**src/rtl/instr_realign_fifo.sv**
```systemverilog
// Purpose : fetch-side word FIFO that realigns the halfword stream into one
//           compressed or 32-bit instruction (with PC and bus-error flag) per handshake.
// Latency : a pushed word is visible on the outputs the cycle after the push (no bypass).
// Backpressure: in_ready_o depends only on the occupancy count, so a full buffer
//           refuses a push even when a pop happens in the same cycle.
// Ports   : clk_i/rst_ni clock and async active-low reset; clear_i/branch_addr_i flush and redirect;
//           in_valid_i/in_ready_o/in_rdata_i/in_err_i fetch side; out_valid_o/out_ready_i/
//           out_addr_o/out_rdata_o/out_err_o decoder side.
module instr_realign_fifo #(
  parameter int unsigned DEPTH = 3
) (
  input  logic        clk_i,
  input  logic        rst_ni,
  input  logic        clear_i,
  input  logic [31:0] branch_addr_i,
  input  logic        in_valid_i,
  input  logic [31:0] in_rdata_i,
  input  logic        in_err_i,
  output logic        in_ready_o,
  output logic        out_valid_o,
  input  logic        out_ready_i,
  output logic [31:0] out_addr_o,
  output logic [31:0] out_rdata_o,
  output logic        out_err_o
);

  localparam int unsigned PW = (DEPTH > 1) ? $clog2(DEPTH) : 1;
  localparam int unsigned CW = $clog2(DEPTH + 1);

  logic [31:0]      mem_q [DEPTH];
  logic [DEPTH-1:0] err_q, err_d;
  logic [PW-1:0]    rd_ptr_q, rd_ptr_d, wr_ptr_q, wr_ptr_d, rd_ptr1;
  logic [CW-1:0]    count_q, count_d;
  logic [31:0]      pc_q, pc_d;

  logic [31:0] word0;
  logic [15:0] word1_lo;
  logic        err0, err1, cnt_ge1, cnt_ge2, unaligned, comp;
  logic        valid, push, pop, deq;
  logic [31:0] rdata;
  logic        err;

  function automatic logic [PW-1:0] ptr_inc(input logic [PW-1:0] p);
    if (p == PW'(DEPTH - 1)) return '0;
    else return p + PW'(1);
  endfunction

  assign rd_ptr1   = ptr_inc(rd_ptr_q);
  assign word0     = mem_q[rd_ptr_q];
  assign word1_lo  = mem_q[rd_ptr1][15:0];
  assign err0      = err_q[rd_ptr_q];
  assign err1      = err_q[rd_ptr1];
  assign cnt_ge1   = (count_q != '0);
  assign cnt_ge2   = (count_q >= CW'(2));
  assign unaligned = pc_q[1];
  assign comp      = unaligned ? (word0[17:16] != 2'b11) : (word0[1:0] != 2'b11);

  // Output assembly; everything here is a function of registered state only.
  always_comb begin
    valid = 1'b0;
    rdata = '0;
    err   = 1'b0;
    if (!unaligned) begin
      valid = cnt_ge1;
      rdata = comp ? {16'h0, word0[15:0]} : word0;
      err   = err0;
    end else if (comp) begin
      valid = cnt_ge1;
      rdata = {16'h0, word0[31:16]};
      err   = err0;
    end else begin
      // A bus error on the lone head word is reported without waiting for the
      // second half, which may never arrive.
      valid = cnt_ge2 || (cnt_ge1 && err0);
      rdata = {(cnt_ge2 ? word1_lo : 16'h0), word0[31:16]};
      err   = err0 | (cnt_ge2 & err1);
    end
  end

  assign in_ready_o  = (count_q < CW'(DEPTH));
  assign out_valid_o = valid;
  assign out_rdata_o = valid ? rdata : 32'h0;
  assign out_err_o   = valid ? err : 1'b0;
  assign out_addr_o  = pc_q;

  assign push = in_valid_i && in_ready_o && !clear_i;
  assign pop  = valid && out_ready_i && !clear_i;
  // An aligned compressed instruction only consumes the low half of the head word.
  assign deq  = pop && !(!unaligned && comp);

  always_comb begin
    count_d  = count_q;
    rd_ptr_d = rd_ptr_q;
    wr_ptr_d = wr_ptr_q;
    pc_d     = pc_q;
    err_d    = err_q;
    if (clear_i) begin
      count_d  = '0;
      rd_ptr_d = '0;
      wr_ptr_d = '0;
      pc_d     = branch_addr_i & ~32'h1;
      err_d    = '0;
    end else begin
      if (push) begin
        wr_ptr_d        = ptr_inc(wr_ptr_q);
        err_d[wr_ptr_q] = in_err_i;
      end
      if (deq) rd_ptr_d = rd_ptr1;
      if (pop) pc_d = pc_q + (comp ? 32'd2 : 32'd4);
      case ({push, deq})
        2'b10:   count_d = count_q + CW'(1);
        2'b01:   count_d = count_q - CW'(1);
        default: count_d = count_q;
      endcase
    end
  end

  always_ff @(posedge clk_i or negedge rst_ni) begin
    if (!rst_ni) begin
      count_q  <= '0;
      rd_ptr_q <= '0;
      wr_ptr_q <= '0;
      pc_q     <= '0;
      err_q    <= '0;
    end else begin
      count_q  <= count_d;
      rd_ptr_q <= rd_ptr_d;
      wr_ptr_q <= wr_ptr_d;
      pc_q     <= pc_d;
      err_q    <= err_d;
    end
  end

  // Word storage needs no reset: it is only observed through count-qualified paths.
  always_ff @(posedge clk_i) begin
    if (push) mem_q[wr_ptr_q] <= in_rdata_i;
  end

endmodule

```
**config.mk**
```make
export PLATFORM = asap7
export DESIGN_NAME = instr_realign_fifo
export DESIGN_NICKNAME = d
export VERILOG_FILES = /design/src/rtl/instr_realign_fifo.sv
export SDC_FILE = /design/constraint.sdc
export NUM_CORES = 1
export LEC_CHECK = 0
export BUFFER_PORTS_ARGS = -buffer_cell BUFx2_ASAP7_75t_R
export CORE_MARGIN = 1.5
export CORE_UTILIZATION = 36
export CORNER = BC
export DETAILED_ROUTE_END_ITERATION = 6
export SLEW_MARGIN = 40
export SYNTH_ARGS = -nofsm -noshare
export SYNTH_HDL_FRONTEND = slang
export SYNTH_SLANG_ARGS = --single-unit
```
**constraint.sdc**
```tcl
# times in ps, capacitances in fF
create_clock -name clk_i -period 360 [get_ports clk_i]
set_clock_uncertainty 10 [all_clocks]
set_input_delay 36 -clock clk_i [delete_from_list [all_inputs] [get_ports clk_i]]
set_output_delay 36 -clock clk_i [all_outputs]
set_load 1 [all_outputs]
```
==> results.yml, run 1 <==
power:
  vdd_ir_drop_max_mv: 4.37
  p_leak_nw: 83.1
  power_density_nw_per_um2: 16300
  total_power_mw: 2.36
timing:
  finalCritPeriodShare_pct: 98.0
  hold_violations: 0
  rsz0062_at_grt: "false"
  fmaxAchievable_ghz: 2.84
  layout_min_cycle_time_ps: 353
  setup_viol: 0
  fin_setup_tns_ps: 0
  worstMarginPinSlew_ps: 143
  slew_viol_final: 0
  slew_headroom_pct: 55.2
  hold_slack_ps: 2.39
worst_setup_path:
  worstPathCellList: "BUFx10 > OR2x2 > OA211x2 > AOI21x1 > AND3x4 > AO22x1 > AND2x2 > BUFx2"
  slowest_stage: "DFFASRHQNx1"
  crit_path_max_fanout: 58
  cp_num_buf_inv: 2
  cp.depth: 8
  worstSetupStartpointType: "flip-flop"
  rrSetupSlack_ps: 33
  max_stage_delay_ps: 54
  critPathArrivalTime_ps: 307
  critPathTopFamily: "simple AND/OR/NAND/NOR gates"
  crit_type: "reg2out"
  r2r_cells: 10
  critPathCaptureType: "output pin"
  crit_required_ps: 314
floorplanning:
  dieArea_um2: 425
  start_util_pct: 36.8
  die_h_um: 20.6
  rows: 64
  die_w_um: 20.6
  ioPinCount: 137
  core_um2: 304
global_routing:
  grt_pass1_wl_um: 4370
  grt_remaining_overflow: 0
  gr-usage-all-layers_pct: 7.89
  grt_pass1_vias: 8579
  grt_max_degree: 67
worst_hold_path:
  hold_path_class: "in2reg"
  hold_path_depth: 4
logic_synthesis:
  avgSynthCellArea_um2: 0.124
  yosysSeqAreaShare_pct: 38.6
  synthCells: 902
  ys_top_cells_by_area: "DFFHQNx1 (25%), DFFASRHQNx1 (14%), AO21x1 (12%), NOR2x1 (8.0%), OA211x2 (7.1%)"
  synth_top_area_cell: "DFFHQNx1"
  ys_ff_latch: 136
  yosys.cell_types.count: 37
  synth_warnings: 1
  netlist_area_um2: 112
  synth_top_area_share_pct: 25.0
layout:
  layout.nets: 1298
  drive_above_1_share_pct: 45.9
  area_growth_pct: 29.7
  mostFrequentLayoutCell: "BUFx2"
  finalNonFillerCells: 1369
  final_area_um2: 145
  final_cell_mix: "BUFx2 (315), AO21x1 (152), NOR2x1 (101)"
  diodes: 0
clocking:
  root_buffer: "BUFx4"
  htreeDepth: 4
  clock_sinks: 136
  clock_latency_ps: 64
  cts_buffer_depth: 2
  tritoncts: "built"
  clk_pin_slew_ps: 14
  cts-buffers-inserted: 17
detailed_routing:
  wl_per_cell_um: 2.04
  via_count: 9272
  wl_um: 2800
  ant_nets: 0
  drt_iter0_drc: 173
  viasPerCell: 6.77
  firstDrtPassIters: 4
  drcViolationCount: 0
placement:
  place_congestion: 0.541
  port_buffers: 134
  dp_hpwl_um: 1840
  dpl-instance-area_um2: 124
  dpl.cell_count: 1152
outcome:
  status: "complete, no violations"
job:
  cap_violations: 0
Yosys cell counts, drive strengths merged:
cell type  count
OA222          1
DFFASRHQN     40
AND2          48
AND5           1
NAND2         28
XNOR2          9
INV           90
AO31           1
AND3          13
NOR3           2
OA21          17
AO21         152
AO22          18
AO211          2
OR2           48
AND4           3
OAI21         13
OR4           10
AOI221         1
OAI22          2
AO32           6
BUF           67
NOR2         102
TIEHI          1
DFFHQN        96
OR5            7
OR3           27
AOI21         21
AO221          4
TIELO          1
OA211         68
AOI22          3
state kept, by name, summed over array words and instances, names as in the netlist:
name and flops:
out_addr_o 31, wr_ptr_q 2, mem_q 96, rd_ptr_q 2, count_q 2, err_q 3
cell type report:
class                      instances  area [um2]
tap                              128        3.73
fill                            1679         159
inverter                          90        3.95
timing repair buffer             332        24.8
clock buffer                      17        3.37
multi-input combinational        610        60.3
tie                               41        1.79
sequential                       136        43.2
clock inverter                    15        3.95
routing by layer:
metal	wire length (um)	track usage [%]	vias up
M7	0	0	-
M4	233	1.88	126
M6	0	0	0
M1	-	-	3690
M3	1320	15.4	499
M2	1120	18.7	4955
M5	114	2.48	2
report_power, final:
| group | switching, mW | internal [mW] | total [mW] |
|---|---|---|---|
| Sequential | 0.142 | 0.785 | 0.927 |
| Combinational | 0.329 | 0.459 | 0.789 |
| Clock | 0.333 | 0.314 | 0.647 |
cell families after synthesis:
| family | Yosys count | share of synthesized area, % |
|---|---|---|
| other cells | 2 | 0.0782 |
| compound gates | 309 | 29.0 |
| flops | 136 | 38.6 |
| xor+xnor | 9 | 1.32 |
| simple gates | 289 | 23.1 |
| buf+inv | 157 | 7.91 |
tightest hold or removal path: stages:
cell and delay, ps:
BUFx2 10, BUFx2 12, BUFx2 14, AO21x1 15
through the flow:
stage | setup WS [ps] | util [%]
after floorplan | 88.6 | -
after global placement | 56.0 | 40.7
after detailed placement | 50.9 | 40.7
after CTS | 4.78 | 47.4
after global routing | 0.695 | 47.7
final | 7.30 | 47.7
worst paths after layout:
| check | startpoint | end |
|---|---|---|
| worst max-delay path | rd_ptr_q[0]$_DFFE_PN0P_ | out_rdata_o[17] |
| worst min-delay path | in_err_i | err_q[0]$_DFFE_PN0P_ |
| worst min register to register | out_addr_o[29]$_DFFE_PN0P_ | out_addr_o[29]$_DFFE_PN0P_ |
| min in group asynchronous | rst_ni | out_addr_o[31]$_DFFE_PN0P_ |
| max in group asynchronous | rst_ni | wr_ptr_q[0]$_DFFE_PN0P_ |
| worst max register to register | rd_ptr_q[0]$_DFFE_PN0P_ | out_addr_o[10]$_DFFE_PN0P_ |
timing repair:
| action | 4_1_cts | 5_1_grt |
|---|---|---|
| setup endpoints to repair | 33 | 32 |
| gates resized for setup | 3 | 8 |
| hold buffers | 176 | 5 |
| setup buffers | 0 | 1 |
| gates cloned | 2 | 1 |
| pin swaps | 1 | 2 |
| endpoints found under the hold margin | 176 | 6 |
Note: power is estimated with default switching activity, not from simulation.
==> inputs of run 2 (changes only) <==
--- a/config.mk
+++ b/config.mk
@@ -9,6 +9,7 @@
 export CORE_MARGIN = 1.5
 export CORE_UTILIZATION = 36
 export CORNER = BC
+export CTS_BUF_LIST = BUFx16f_ASAP7_75t_R
 export DETAILED_ROUTE_END_ITERATION = 6
 export SLEW_MARGIN = 40
 export SYNTH_ARGS = -nofsm -noshare
==> run 2 against run 1 <==
  * The run now ends with hold timing unresolved
  * Flip-flop and latch count unchanged
  * Routed wire length decreased by 3.8%
  * Hold slack got worse by 4.5 ps
  * Fmax increased by 3.9%
  * Utilization decreased by 2.3 points
  * Global-route usage decreased by 0.26 points
  * Sequential power about the same
  * Critical path type unchanged
  * Largest power group unchanged
==> results.yml, run 2 (same netlist as run 1, synthesis figures left out) <==
outcome:
  status: "finished, violations left"
  violations: "hold timing"
detailed_routing:
  drcViolationCount: 0
  wl_m2_um: 1130
  wl_m4_um: 212
  wl_per_cell_um: 2.16
  firstDrtPassIters: 6
  viasPerCell: 7.02
  drt_iter0_drc: 182
  ant_nets: 0
  via_count: 8750
  wl_m3_um: 1240
  wl_um: 2690
clocking:
  tritoncts: "built"
  clk_pin_slew_ps: 12
  clock_latency_ps: 49
  htreeDepth: 4
  root_buffer: "BUFx16f"
  cts_buffer_depth: 2
  clock_sinks: 136
  cts-buffers-inserted: 17
layout:
  final_cell_mix: "BUFx2 (196), AO21x1 (152), NOR2x1 (101)"
  area_growth_pct: 23.4
  layout.nets: 1176
  nFillCells: 1633
  mostFrequentLayoutCell: "BUFx2"
  diodes: 0
  drive_above_1_share_pct: 39.8
  largest_reg_flops: 96
  regMostFlops: "mem_q"
worst_setup_path:
  crit_path_start: "rd_ptr_q[1]$_DFFE_PN0P_"
  crit_type: "reg2out"
  crit_path_max_fanout: 56
  r2r-start: "rd_ptr_q[0]$_DFFE_PN0P_"
  critPathArrivalTime_ps: 294
  r2r_cells: 8
  crit_required_ps: 314
  critPathCaptureType: "output pin"
  worstSetupStartpointType: "flip-flop"
floorplanning:
  core_um2: 304
  rows: 64
  start_util_pct: 36.8
  dieArea_um2: 425
  die_w_um: 20.6
  ioPinCount: 137
  die_h_um: 20.6
placement:
  port_buffers: 134
  dp_slack_ps: 50.9
  place_congestion: 0.541
  dp_hpwl_um: 1840
timing:
  hold_violations: 1
  slew_viol_final: 0
  finalCritPeriodShare_pct: 94.3
  worstMarginPinSlew_ps: 149
  slew_headroom_pct: 53.4
  layout_min_cycle_time_ps: 340
  hold_slack_ps: -2.15
  fmaxAchievable_ghz: 2.94
  finalWorstSetupSlack_ps: 20.4
  rsz0062_at_grt: "false"
  fin_setup_tns_ps: 0
  setup_viol: 0
global_routing:
  grt_remaining_overflow: 0
  grt_max_degree: 67
  grt_pass1_wl_um: 4210
  grt_pass1_vias: 7927
  gr-usage-all-layers_pct: 7.63
power:
  power_density_nw_per_um2: 18200
  vdd_ir_drop_max_mv: 6.45
  p_leak_nw: 79.7
job:
  cap_violations: 0
worst_hold_path:
  hold_path_class: "in2async"
[run 2: changes by cell type in the layout (fill, tap and decap cells not counted)]
cell     before  now
BUFx16f       0   17
OA21x2       19   18
INVx2         1    0
OR3x2         2    1
BUFx3        11   12
BUFx10       17    0
BUFx4         1    0
INVx1        89   90
BUFx2       315  196
BUFx4f        1    0
NOR2x2        2    1
OR3x1        25   26
[run 2: metrics by stage]
stage                     power, mW  cell area [um2]  cells  hold slack [ps]  utilization, %
after detailed placement       1.65              124   1152             35.2            40.7
final                          2.51              138   1247            -2.15            45.4
after global placement         1.65              124   1152             35.1            40.7
after global routing           2.59              138   1247            0.235            45.4
after floorplan                1.53              114    941             9.10               -
after CTS                      2.52              138   1246            0.148            45.3
[run 2: worst max-delay path, stage by stage (launching register included)]
cell         delay (ps)
DFFASRHQNx1          45
BUFx6f               28
OA211x2              39
OR3x1                34
OA21x2               37
OA211x2              40
BUFx2                15
[run 2: routing by layer]
metal | global-route usage [%] | vias to the layer above | part of all wire (%)
M2 | 18.5 | 4757 | 42
M1 | - | 3443 | -
M3 | 14.5 | 451 | 46
M7 | 0 | - | 0
M5 | 2.31 | 0 | 3.8
M4 | 1.96 | 99 | 7.9
M6 | 0 | 0 | 0
[run 2: final timing paths]
check,end,slack [ps]
max in group asynchronous,out_addr_o[2]$_DFFE_PN0P_,302
max reg2reg,out_addr_o[27]$_DFFE_PN0P_,44
max,out_rdata_o[12],20
min reg2reg,out_addr_o[29]$_DFFE_PN0P_,35
min,out_addr_o[31]$_DFFE_PN0P_,-2
min in group clk_i,out_addr_o[9]$_DFFE_PN0P_,2
[run 2: final cells by class]
type | instances | area, um2 | share of cell area [%]
multi-input combinational | 608 | 60.1 | 43.5
sequential | 136 | 43.2 | 31.3
timing repair buffer | 212 | 15.9 | 11.5
clock buffer | 17 | 5.45 | 3.95
clock inverter | 15 | 3.95 | 2.86
inverter | 90 | 3.94 | 2.85
tap | 128 | 3.73 | 2.70
tie | 41 | 1.79 | 1.30
[run 2: what timing repair did]
action / CTS / global route
endpoints found under the hold margin: 120 / 1
endpoints found under the setup margin: 10 / 16
setup buffers: 0 / 0
pin swaps: 1 / 0
resized for setup: 0 / 3
cloned: 1 / 0
hold buffers: 61 / 1
[run 2: power breakdown]
part	switching [mW]	internal (mW)	total (mW)
combinational	0.314	0.417	0.732
sequential	0.141	0.787	0.927
clock	0.368	0.483	0.851
total	0.823	1.69	2.51
